--- config.mk ---
export PLATFORM = ihp-sg13g2
export DESIGN_NAME = frame_draw_sequencer
export DESIGN_NICKNAME = d
export VERILOG_FILES = /design/src/rtl/frame_draw_sequencer.sv
export SDC_FILE = /design/constraint.sdc
export NUM_CORES = 1
export LEC_CHECK = 0
export BUFFER_PORTS_ARGS = -buffer_cell sg13g2_buf_2
export CORE_ASPECT_RATIO = 0.7
export CORE_UTILIZATION = 25
export DETAILED_ROUTE_END_ITERATION = 8
export PLACE_DENSITY = 0.43
export SYNTH_ARGS = -nofsm -noshare
export SYNTH_HDL_FRONTEND = slang
export SYNTH_SLANG_ARGS = --single-unit
--- constraint.sdc ---
create_clock -name CLOCK_50 -period 1.7 [get_ports CLOCK_50]
set_input_delay 0.085 -clock CLOCK_50 [delete_from_list [all_inputs] [get_ports CLOCK_50]]
set_output_delay 0.085 -clock CLOCK_50 [all_outputs]
set_load 0.01 [all_outputs]
--- src/rtl/frame_draw_sequencer.sv ---
// Per-frame draw scheduler: snapshots sprite slots, clears the screen one pixel per clock,
// then hands each enabled, on-screen sprite to a tiledrawer through a start/done handshake.
module frame_draw_sequencer #(
    parameter int                     NUM_SPRITES  = 4,
    parameter int                     POS_W        = 5,
    parameter int                     TILE_SHIFT   = 3,
    parameter int                     SCR_W        = 160,
    parameter int                     SCR_H        = 120,
    parameter int                     COLOUR_W     = 24,
    parameter logic [COLOUR_W-1:0]    CLEAR_COLOUR = '0,
    parameter int                     TIMEOUT      = 4096
) (
    input  logic                         CLOCK_50,
    input  logic                         frame_reset,
    input  logic [NUM_SPRITES*POS_W-1:0] spr_x,
    input  logic [NUM_SPRITES*POS_W-1:0] spr_y,
    input  logic [NUM_SPRITES*12-1:0]    spr_tile,
    input  logic [NUM_SPRITES-1:0]       spr_en,
    output logic                         tile_start,
    output logic [11:0]                  tile_addr,
    output logic [7:0]                   tile_px,
    output logic [7:0]                   tile_py,
    input  logic                         tile_done,
    output logic                         bus_sel_tile,
    output logic [7:0]                   vga_x,
    output logic [6:0]                   vga_y,
    output logic [COLOUR_W-1:0]          vga_colour,
    output logic                         vga_plot,
    output logic                         frame_done,
    output logic [3:0]                   drawn_cnt,
    output logic [3:0]                   skip_cnt,
    output logic                         timeout_err
);

    localparam int         TILE_SIZE = 1 << TILE_SHIFT;
    localparam int         PX_W      = POS_W + TILE_SHIFT;
    localparam int         TMR_W     = $clog2(TIMEOUT + 1);
    localparam logic [7:0] LAST_X    = 8'(SCR_W - 1);
    localparam logic [6:0] LAST_Y    = 7'(SCR_H - 1);
    localparam logic [3:0] END_SLOT  = 4'(NUM_SPRITES);

    typedef enum logic [2:0] {SNAP, CLEAR, SEEK, START, WAIT, DONE} state_t;

    state_t                       state;
    logic [3:0]                   slot;
    logic [TMR_W-1:0]             timer;
    logic [NUM_SPRITES*POS_W-1:0] snap_x;
    logic [NUM_SPRITES*POS_W-1:0] snap_y;
    logic [NUM_SPRITES*12-1:0]    snap_tile;
    logic [NUM_SPRITES-1:0]       snap_en;

    logic [POS_W-1:0] cur_x;
    logic [POS_W-1:0] cur_y;
    logic [11:0]      cur_tile;
    logic             cur_en;
    logic [PX_W-1:0]  cur_px;
    logic [PX_W-1:0]  cur_py;
    logic             off_screen;

    function automatic logic [3:0] sat_inc(input logic [3:0] v);
        return (v == 4'd15) ? v : v + 4'd1;
    endfunction

    // NOTE: every always_comb output gets a default first so no path can infer a latch.
    always_comb begin
        cur_x    = '0;
        cur_y    = '0;
        cur_tile = '0;
        cur_en   = 1'b0;
        for (int i = 0; i < NUM_SPRITES; i++) begin
            if (slot == 4'(i)) begin
                cur_x    = snap_x[i*POS_W +: POS_W];
                cur_y    = snap_y[i*POS_W +: POS_W];
                cur_tile = snap_tile[i*12 +: 12];
                cur_en   = snap_en[i];
            end
        end
        cur_px     = {cur_x, {TILE_SHIFT{1'b0}}};
        cur_py     = {cur_y, {TILE_SHIFT{1'b0}}};
        off_screen = (int'(cur_px) + TILE_SIZE > SCR_W) || (int'(cur_py) + TILE_SIZE > SCR_H);
    end

    // NOTE: state uses non-blocking assignments so every register samples pre-edge values.
    // NOTE: snapshot registers are left out of the reset branch so reset holds their contents.
    always_ff @(posedge CLOCK_50 or posedge frame_reset) begin
        if (frame_reset) begin
            state        <= SNAP;
            slot         <= '0;
            timer        <= '0;
            tile_start   <= 1'b0;
            tile_addr    <= '0;
            tile_px      <= '0;
            tile_py      <= '0;
            bus_sel_tile <= 1'b0;
            vga_x        <= '0;
            vga_y        <= '0;
            vga_colour   <= '0;
            vga_plot     <= 1'b0;
            frame_done   <= 1'b0;
            drawn_cnt    <= '0;
            skip_cnt     <= '0;
            timeout_err  <= 1'b0;
        end else begin
            case (state)
                SNAP: begin
                    snap_x    <= spr_x;
                    snap_y    <= spr_y;
                    snap_tile <= spr_tile;
                    snap_en   <= spr_en;
                    state     <= CLEAR;
                end
                CLEAR: begin
                    // vga_plot low here means this is the first CLEAR cycle.
                    if (!vga_plot) begin
                        vga_plot   <= 1'b1;
                        vga_colour <= CLEAR_COLOUR;
                        vga_x      <= '0;
                        vga_y      <= '0;
                    end else if (vga_x == LAST_X) begin
                        vga_x <= '0;
                        if (vga_y == LAST_Y) begin
                            vga_plot   <= 1'b0;
                            vga_colour <= '0;
                            vga_y      <= '0;
                            state      <= SEEK;
                        end else begin
                            vga_y <= vga_y + 7'd1;
                        end
                    end else begin
                        vga_x <= vga_x + 8'd1;
                    end
                end
                SEEK: begin
                    if (slot == END_SLOT) begin
                        frame_done <= 1'b1;
                        state      <= DONE;
                    end else if (!cur_en) begin
                        slot <= slot + 4'd1;
                    end else if (off_screen) begin
                        skip_cnt <= sat_inc(skip_cnt);
                        slot     <= slot + 4'd1;
                    end else begin
                        tile_addr    <= cur_tile;
                        tile_px      <= 8'(cur_px);
                        tile_py      <= 8'(cur_py);
                        tile_start   <= 1'b1;
                        bus_sel_tile <= 1'b1;
                        state        <= START;
                    end
                end
                START: begin
                    tile_start <= 1'b0;
                    timer      <= '0;
                    state      <= WAIT;
                end
                WAIT: begin
                    if (tile_done) begin
                        drawn_cnt    <= sat_inc(drawn_cnt);
                        bus_sel_tile <= 1'b0;
                        slot         <= slot + 4'd1;
                        state        <= SEEK;
                    end else if (timer == TMR_W'(TIMEOUT - 1)) begin
                        timeout_err  <= 1'b1;
                        skip_cnt     <= sat_inc(skip_cnt);
                        bus_sel_tile <= 1'b0;
                        slot         <= slot + 4'd1;
                        state        <= SEEK;
                    end else begin
                        timer <= timer + TMR_W'(1);
                    end
                end
                DONE: state <= DONE;
                default: state <= SNAP;
            endcase
        end
    end

endmodule
==> metrics.csv, run 1 <==
metric,value,unit
status,"complete, but fails checks",
violations,max-fanout violations,
ys_seq_area_share,54.6,%
wl,34000,microns
yosysWarnings,5,
cp.arrival,1.74,ns
yosysTopAreaCell,dfrbpq_1,
place_hpwl,26500,microns
tritoncts,done,
die_w,323,microns
worst_hold_path_type,primary input to asynchronous set/reset pin,
io_buffers,144,
layout-drive-gt1-share,19.9,%
drv_fanout,1,
power_density,819,nW/um^2
synthCells,713,
cts.sinks,162,
place_congestion,0.513,
fin_tns_setup,0,ns
metal4WireLength,119,microns
maxSlewViolCount,0,
cp_data_required_time,1.85,ns
syn_to_final_growth,39.4,%
insertion_delay,0.29,ns
cts_made_buffers,49,
rr_startpoint,slot[1],
die_h,237,microns
worstSetupStartpointType,register,
drv_cap,0,
drcViolationCount,0,
drtAntennaViolNets,0,
overflow,0,
synth.top_cell.area_share,54.6,%
grt_max_degree,17,
p_leak,2500,nW
finalHoldViolCount,0,
cts_setup_buffers,0,
worst_pin_slew,0.294,ns
cts_max_level,5,
drtIter0Drc,229,
tapCellCount,0,
fillers,3652,
metal2_length,16900,microns
finClkSkew,0.00580,ns
grt_pass1_wl,50400,microns
final-setup-viol-count,0,
fin_crit,1.59,ns
fp-row-count,53,
wl_per_cell,30.3,microns
start_util,25.2,%
dr_wl_metal3,17100,microns
finalNetCount,1220,
dp.cells,981,
grt_pass1_vias,6925,
vias,6121,
core,57700,sq um
syn_area_per_cell,20.4,sq um
cts_root_buf,buf_16,
final_cell_mix,"162 x dfrbpq_1, 159 x buf_2, 136 x mux2_1",
antenna_found_initial,0,
diodes,0,
vdd_ir_drop_max,21.5,mV
fin_hold_ws,0.176,ns
ios,175,
track_usage,5.86,%
syn-cell-area,14500,sq um
critPathKind,register to register,
synth.distinct_cells,38,
dr.pass1.iters,6,
finalCritPeriodShare,93.3,%
critPathMaxFanout,8,
setup_ws,0.113,ns
final_cells,1125,
endpoint_kind,register,
vias_per_cell,5.44,
rsz0062_at_grt,false,
synthTopCellsByArea,"dfrbpq_1 55%, mux2_1 17%, o21ai_1 5.5%, buf_1 2.3%, a22oi_1 1.9%",
cts_buffer_depth,3,
crit_path_start,slot[1],
dieArea,76600,sq um
clkTransAtPathRegs,0.02,ns
dp_slack,0.0893,ns
final_common_cell,dfrbpq_1,
fmaxAchievable,630,MHz
maxSlewHeadroom,88.3,%
synth_seq_cells,162,
==> cell type report <==
type	count	area (sq um)	share of cell area [%]
clock buffer	49	2220	11.0
clock inverter	2	10.9	0.0537
multi-input combinational	444	5580	27.5
inverter	26	142	0.698
sequential	162	7940	39.1
timing repair buffer	320	3500	17.3
tie	122	885	4.37
==> synthesized netlist by cell type (all sizes together) <==
cell and number:
and2 12, mux4 3, or4 3, inv 26
o21ai 88, or2 6, nor2 22, and3 5
nor3 10, tielo 1, a21oi 19, xnor2 8
mux2 136, nand3 23, nand4 8, xor2 2
nand2 37, buf 79, dfrbpq 162, a21o 6
nor4 7, tiehi 1, nor2b 3, nand2b 3
a22oi 26, a221oi 5, and4 8, or3 4
==> power by group <==
part	switching, mW	total [mW]	internal [mW]
clock network	1.53	5.70	4.17
logic	1.56	3.33	1.77
registers	0.606	7.57	6.97
total	3.69	16.6	12.9
==> stage by stage <==
| step | utilization [%] | total power, mW | cell area (sq um) |
|---|---|---|---|
| after floorplan | - | 9.86 | 15400 |
| after global placement | 28.6 | 10.9 | 16500 |
| after detailed placement | 28.6 | 10.9 | 16500 |
| after CTS | 35.1 | 16.8 | 20300 |
| after global routing | 35.1 | 17.4 | 20300 |
| final | 35.1 | 16.6 | 20300 |
==> cell families (layout without fill, tap and decap cells) <==
kind of cell / Yosys count / after routing / synth area share, %
compound gates: 144 / 144 / 9.67
xor+xnor: 10 / 10 / 0.998
buf+inv: 105 / 397 / 6.97
flops: 162 / 162 / 54.6
mux: 139 / 139 / 17.8
other cells: 2 / 122 / 0.0998
simple gates: 151 / 151 / 9.93
==> state kept, by name, summed over array words and instances, names as in the netlist, 3 cells and up <==
| register | flops |
|---|---|
| snap_x | 20 |
| slot | 4 |
| vga_x | 8 |
| drawn_cnt | 4 |
| snap_y | 20 |
| snap_en | 4 |
| tile_addr | 12 |
| skip_cnt | 4 |
| timer | 13 |
| tile_py | 5 |
| state | 3 |
| vga_y | 7 |
| tile_px | 5 |
| snap_tile | 48 |
==> worst max-delay path, stage by stage, from the launching register on <==
cell and delay, ns:
dfrbpq_1 0.26, buf_2 0.19, mux2_1 0.20, nand3_1 0.06
a22oi_1 0.09, or3_1 0.17, or2_1 0.17, buf_1 0.18
o21ai_1 0.13
==> worst paths after layout <==
kind                                endpoint  slack [ns]  depth (start not counted)
worst max-delay path            tile_addr[5]        0.11                          8
worst min-delay path                 slot[0]        0.18                          2
max in group asynchronous       tile_addr[9]        1.04                          4
min in group CLOCK_50             tile_py[7]        0.27                          1
worst min register to register    tile_py[7]        0.27                          1
worst max register to register  tile_addr[5]        0.11                          8
==> per-layer routing <==
layer,vias up,track usage (%),share of wire (%)
Metal1,3352,-,-
Metal2,2739,12.4,50
Metal3,30,11.1,50
Metal4,0,0.00563,0.35
Metal5,-,0,0
==> what timing repair did <==
action	in CTS	in global routing
hold endpoints to repair	93	0
hold buffers	93	0
resized for setup	0	5
endpoints found under the setup margin	0	19
Power figures use the tool's default switching activity.
==> run 2: changes to the inputs <==
- ABC_AREA: unset -> 1
- PLACE_DENSITY: 0.43 -> 0.44
==> run 2 against run 1 <==
Against the previous run: the flow still finishes with violations (max-fanout violations); critical path depth rose by 6; global-route usage fell by 0.12 points; clock power is essentially flat; cell count is 2.2% higher; first-iteration DRC count decreased by 18%; worst setup slack improved by 0.012 ns; wire length down 8.5%; final area down 3.0%; fmax increased by 0.74%; die area decreased by 6.0%; via count fell by 4.1%; largest cell class unchanged.
==> metrics.csv, run 2 <==
metric,value,unit,change
fin_crit,1.57,ns,-0.0117 ns
dp.cells,1003,,+2.2%
clkTransAtPathRegs,0.02,ns,about the same
syn_area_per_cell,18.8,sq um,-7.7%
io_buffers,144,,unchanged
critPathMaxFanout,7,,-1
ios,175,,unchanged
cts_made_buffers,49,,unchanged
cts.sinks,162,,unchanged
cts_max_level,5,,unchanged
pwr-share-comb,3.3,%,-17 points
synth-compound-area-share,8.06,%,-1.6 points
final_cells,1150,,+2.2%
worst_pin_slew,0.248,ns,-0.0464 ns
yosys.area_share.simple,14.4,%,+4.5 points
synth_most_common_cell,dfrbpq_1,,
finalHoldViolCount,0,,unchanged
grt_pass1_wl,46600,microns,-7.4%
dieArea,71900,sq um,-6.0%
track_usage,5.73,%,-0.12 points
metal2_length,16000,microns,-4.9%
dr_wl_metal3,15000,microns,-12%
synthTopCellsByArea,"dfrbpq_1 59%, mux2_1 12%, nand2_1 4.8%, a21oi_1 2.5%, buf_1 2.5%",,
synthFlopType,dfrbpq_1,,
fmaxAchievable,635,MHz,+0.74%
rsz0062_at_grt,true,,
maxSlewHeadroom,90.1,%,+1.9 points
post_dp_cell_area,15900,sq um,-4.0%
metal4WireLength,133,microns,+12%
p_leak,2260,nW,-9.4%
seqPwrFrac,46.5,%,+0.9 points
wl_per_cell,27.1,microns,-11%
antenna_found_initial,0,,unchanged
synth_seq_cells,162,,unchanged
worstPathCellList,"nor2_2, buf_1, nand3_1, nand2_1, nor2_2, nor2_1, nand2_1, nand3_1, buf_1, nand2_1, a21oi_2, buf_1, nand4_1, nand2_1",,
cts_root_buf,buf_16,,
vias_per_cell,5.10,,-6.2%
yosysWarnings,5,,unchanged
ff2ff_path_depth,14,,+6
dr.max_layer_used,Metal4,,
drtAntennaViolNets,0,,unchanged
muxShareOfSynthArea,12.3,%,-5.4 points
endpoint_kind,register,,
synth.distinct_cells,32,,-16%
overflow,0,,unchanged
synth.top_cell.area_share,58.6,%,+4.1 points
fin_area,19700,sq um,-3.0%
grt_max_degree,17,,unchanged
crit_path_start,slot[2],,
status,"complete, but fails checks",,
ys_seq_area_share,58.6,%,+4.1 points
yosysTopAreaCell,dfrbpq_1,,
dr.pass1.iters,4,,-2
final_common_cell,dfrbpq_1,,
cp.arrival,1.74,ns,about the same
power_switching,1.70,mW,-54%
die_w,313,microns,-3.1%
max_stage_delay,0.19,ns,-0.07 ns
drtIter0Drc,187,,-18%
top_register,snap_tile,,
place_hpwl,24000,microns,-9.5%
vias,5869,,-4.1%
syn-cell-area,13500,sq um,-6.9%
grt_pass1_vias,6634,,-4.2%
cpMostUsedCell,nand2_1,,
cp_data_required_time,1.87,ns,+0.02 ns
rrSetupSlack,0.13,ns,about the same
layout-drive-gt1-share,20.7,%,+0.78 points
synth_comb_area_leader,simple AND/OR/NAND/NOR gates,,
finalPower,11.3,mW,-32%
drcViolationCount,0,,unchanged
violations,max-fanout violations,,
final-setup-viol-count,0,,unchanged
crit_slowest_cell,dfrbpq_1,,
start_util,25.3,%,+0.10 points
worstSetupStartpointType,register,,
drv_fanout,1,,unchanged
final_cell_mix,"159 x dfrbpq_1, 157 x buf_2, 92 x mux2_1, 92 x tiehi, 90 x dlygate4sd3_1",,
place_congestion,0.528,,+2.9%
core,53500,sq um,-7.3%
finalNetCount,1245,,+2.0%
largest_register_ffs,48,,unchanged
finalCritPeriodShare,92.6,%,-0.69 points
synth_xor_area_share,0.643,%,-0.35 points
r2r_end,skip_cnt[1],,
diodes,0,,unchanged
clock_power_share,50.3,%,+16 points
cts_buffer_depth,3,,unchanged
syn_to_final_growth,45.2,%,
endpoint,skip_cnt[1],,
synthCells,719,,+0.84%
maxSlewViolCount,0,,unchanged
vdd_ir_drop_max,10.5,mV,-51%
reg_top3,"snap_tile (48), snap_x (20), snap_y (20)",,
finClkSkew,0.00518,ns,-0.000616 ns
synth_common_cells,"162 x dfrbpq_1, 92 x mux2_1, 90 x nand2_1",,
drv_cap,0,,unchanged
insertion_delay,0.29,ns,about the same
tritoncts,done,,
fp-row-count,51,,-3.8%
rr_startpoint,slot[2],,
die_h,230,microns,-3.0%
switching_share,15.0,%,-7.2 points
postLayoutCoreUtil,36.8,%,+1.6 points
wl,31100,microns,-8.5%
power_density,577,nW/um^2,-30%
p_int,9.63,mW,-25%
worst_hold_path_type,primary input to register,,
critPathKind,register to register,,
tapCellCount,0,,unchanged
-- run 2: cell count changes after synthesis, sizes merged, moves of 11 or more --
cell / before / now
mux2: 136 / 92
nand2: 37 / 92
nand3: 23 / 34
buf: 79 / 58
a21oi: 19 / 39
inv: 26 / 56
nor2: 22 / 49
o21ai: 88 / 31
-- run 2: worst max-delay path, delay by kind of cell (launching register included) --
kind,cells,cell delay [ns]
and+or+nand+nor,10,0.84
buffers and inverters,3,0.35
DFF,1,0.19
AOI/OAI and AO/OA,1,0.08
-- run 2: worst min path at each step --
stage / slack (ns) / end / cells after the start / from
6_report: 0.02 / snap_x[14] / 2 / spr_x[14]
5_1_grt: 0.01 / snap_x[14] / 2 / spr_x[14]
4_1_cts: 0.003 / snap_x[14] / 2 / spr_x[14]
3_5_place_dp: 0.27 / timer[12] / 2 / timer[12]
3_3_place_gp: 0.27 / timer[12] / 2 / timer[12]
2_1_floorplan: 0.20 / snap_y[19] / 2 / spr_y[19]
-- run 2: kinds of logic after synthesis --
logic type	count (synthesis)
buffers and inverters	114
other	2
muxes	92
AOI/OAI and AO/OA	109
DFF	162
xor gates and xnor gates	6
and+or+nand+nor	234
-- run 2: power by group through the flow --
stage                     clock (mW)  sequential, mW  combinational [mW]
after CTS                       5.79            5.27               0.366
after floorplan                    0            5.28               0.140
after global placement             0            5.30               0.237
after detailed placement           0            5.30               0.234
after global routing            5.99            5.28               0.407
final                           5.70            5.27               0.369
-- run 2: layout make-up --
class / count / area (sq um)
fillers: 3364 / 33800
flip-flops and latches: 162 / 7940
multi-input cells: 441 / 4830
repair buffers: 318 / 3460
clock buffers: 49 / 2220
tie cells: 122 / 885
inverters: 56 / 312
clock inverters: 2 / 10.9
-- run 2: stage by stage --
stage	hold WS, ns	setup WS, ns	setup TNS (ns)
finish	0.0187	0.125	0
floorplan	0.199	0.213	0
detailed placement	0.270	0.00459	0
global placement	0.273	0.0296	0
CTS	0.00347	0.0320	0
global route	0.00996	-0.0390	-0.167
-- run 2: what timing repair did --
action,in CTS,in global routing
endpoints found under the hold margin,90,0
resized for setup,2,15
setup buffers,0,6
hold buffers,90,0
cloned,0,0
endpoints found under the setup margin,5,28
pin swaps,0,4
-- run 2: layer usage --
layer / up-vias / GRT usage [%]
Metal5: - / 0
Metal4: 0 / 0
Metal3: 22 / 10.4
Metal2: 2566 / 12.8
Metal1: 3281 / -
==> run 3: changes to the inputs <==
- CORE_MARGIN: unset -> 24
==> run 3 against run 2 <==
Against the previous run: sequential share of layout area down 0.43 points; global-route usage down 0.25 points; final area up 1.1%; sequential power about the same; critical path depth down 1; the run still ends with max-fanout violations unresolved; fmax up 1.7%; cell count up 0.61%; highest routed layer unchanged; largest cell class unchanged; via count up 1.7%; sequential cell count unchanged; die area up 10%; clock skew up 0.0031 ns.
==> metrics.csv, run 3 (synthesis results as in run 2) <==
metric,value,unit,change
track_usage,5.48,%,-0.25 points
metal2_length,17400,microns,+8.3%
dr_wl_metal3,15300,microns,+2.4%
vdd_ir_drop_max,10.4,mV,-0.98%
grt_pass1_vias,6604,,-0.45%
finClkSkew,0.00832,ns,+0.00314 ns
die_h,243,microns,+5.7%
place_congestion,0.524,,-0.81%
final_cell_mix,"159 x dfrbpq_1, 158 x buf_2, 92 x mux2_1, 92 x tiehi, 91 x dlygate4sd3_1",,
cts_max_level,5,,unchanged
critPathKind,register to register,,
cpLargestDelayFamily,simple AND/OR/NAND/NOR gates,,
dr.pass1.iters,4,,unchanged
io_buffers,144,,unchanged
cp.arrival,1.72,ns,-0.02 ns
seqPwrFrac,46.4,%,about the same
cts_root_buf,buf_16,,
wl_per_cell,28.4,microns,+5.0%
worst_hold_path_type,primary input to register,,
maxSlewViolCount,0,,unchanged
tapCellCount,0,,unchanged
cp_data_required_time,1.87,ns,about the same
finalNetCount,1252,,+0.56%
power_switching,1.72,mW,+1.1%
fin_crit,1.55,ns,-0.0260 ns
fin_hold_ws,0.0181,ns,-0.000536 ns
insertion_delay,0.29,ns,about the same
fmaxAchievable,646,MHz,+1.7%
top_register,snap_tile,,
finalHoldViolCount,0,,unchanged
grt_max_degree,17,,unchanged
final-setup-viol-count,0,,unchanged
layout-drive-gt1-share,21.8,%,+1.1 points
ios,175,,unchanged
start_util,25.8,%,+0.46 points
drv_fanout,1,,unchanged
max_stage_delay,0.20,ns,about the same
clkTransAtPathRegs,0.02,ns,about the same
fin_tns_setup,0,ns,unchanged
fillers,3255,,-3.2%
postLayoutCoreUtil,37.8,%,+1.1 points
worstPathCellList,"nand3_1, nor3_2, nand4_1, nor3_2, nand4_1, buf_2, nand2_2, buf_4, nand3_1, buf_4, inv_2, nand2_1, nand2_1",,
reg_top3,"snap_tile (48), snap_x (20), snap_y (20)",,
drv_cap,0,,unchanged
finalCritPeriodShare,91.1,%,-1.5 points
drtAntennaViolNets,0,,unchanged
path_buf_inv,4,,+1
final_common_cell,dfrbpq_1,,
cts_buffer_depth,3,,unchanged
clock_power_share,50.4,%,about the same
violations,max-fanout violations,,
grt_pass1_wl,48500,microns,+4.1%
wl,32900,microns,+5.7%
worst_pin_slew,0.401,ns,+0.153 ns
maxSlewHeadroom,84.0,%,-6.1 points
drcViolationCount,0,,unchanged
vias_per_cell,5.16,,+1.1%
endpoint_kind,register,,
dieArea,79100,sq um,+10%
crit_slowest_cell,dfrbpq_1,,
drtIter0Drc,226,,+21%
cts.sinks,162,,unchanged
seqCellArea,7940,sq um,unchanged
metal4WireLength,218,microns,+64%
worstSetupStartpointType,register,,
critPathMaxFanout,8,,+1
vias,5970,,+1.7%
fp-row-count,50,,-2.0%
cts_made_buffers,49,,unchanged
core,52500,sq um,-1.8%
diodes,0,,unchanged
status,"complete, but fails checks",,
p_int,9.64,mW,about the same
tritoncts,done,,
multi_input_area,4820,sq um,about the same
switching_share,15.2,%,+0.13 points
finalPower,11.4,mW,+0.16%
pwr-share-comb,3.3,%,about the same
p_leak,2200,nW,-2.8%
overflow,0,,unchanged
die_w,326,microns,+4.2%
power_density,572,nW/um^2,-0.91%
place_hpwl,25500,microns,+6.2%
antenna_found_initial,0,,unchanged
syn_to_final_growth,46.8,%,
largest_register_ffs,48,,unchanged
==> run 3: cell types whose count changed in the layout (fill, tap and decap cells not counted), sizes merged <==
| cell | delta |
|---|---|
| buf | +6 |
| dlygate4sd3 | +1 |
==> run 3: final timing paths <==
path / startpoint / to / cells past startpoint / slack [ns]
hold reg to reg: timer[12] / timer[12] / 2 / 0.27
hold / removal: spr_tile[1] / snap_tile[1] / 2 / 0.02
min in group asynchronous: frame_reset / vga_x[2] / 2 / 0.05
setup reg to reg: timer[1] / slot[2] / 13 / 0.15
setup / recovery: timer[1] / slot[2] / 13 / 0.15
max in group asynchronous: frame_reset / timer[2] / 5 / 0.88
==> run 3: power groups by stage <==
stage	clock network (mW)	logic [mW]	registers, mW
floorplan	0	0.140	5.28
global placement	0	0.237	5.30
detailed placement	0	0.234	5.30
CTS	5.79	0.367	5.27
global route	5.95	0.408	5.28
finish	5.72	0.369	5.27
==> run 3: stage by stage <==
step           setup WS, ns  cells  area [sq um]
3_3_place_gp         0.0141   1003         16000
6_report              0.151   1157         19900
3_5_place_dp       -0.00455   1003         16000
4_1_cts              0.0156   1145         19700
2_1_floorplan         0.213    839         14400
5_1_grt            -0.00204   1157         19900
==> run 3: metal layers <==
layer	GRT usage [%]	vias to the layer above	part of all wire (%)
Metal5	0	-	0
Metal2	12.8	2622	53
Metal3	9.45	44	47
Metal4	0	0	0.66
Metal1	-	3304	-
==> run 3: repair_timing <==
item | in CTS | in global routing
endpoints found under the hold margin | 91 | 0
hold buffers | 91 | 0
gates resized for setup | 3 | 21
pin swaps | 0 | 5
setup buffers | 0 | 12
setup endpoints to repair | 5 | 29
==> run 3: area by class of cell <==
| class | count | area share, % |
|---|---|---|
| clock buffers | 49 | 11.2 |
| clock inverters | 2 | 0.0548 |
| inverters | 56 | 1.57 |
| multi-input cells | 441 | 24.3 |
| flip-flops and latches | 162 | 40.0 |
| tie cells | 122 | 4.46 |
| repair buffers | 325 | 18.5 |
==> run 3: worst register-to-register path, stage delays in order (launching register included) <==
cell,delay [ns]
dfrbpq_1,0.20
nand3_1,0.14
nor3_2,0.11
nand4_1,0.16
nor3_2,0.12
nand4_1,0.12
buf_2,0.11
nand2_2,0.04
buf_4,0.12
nand3_1,0.10
buf_4,0.11
inv_2,0.03
nand2_1,0.04
nand2_1,0.03
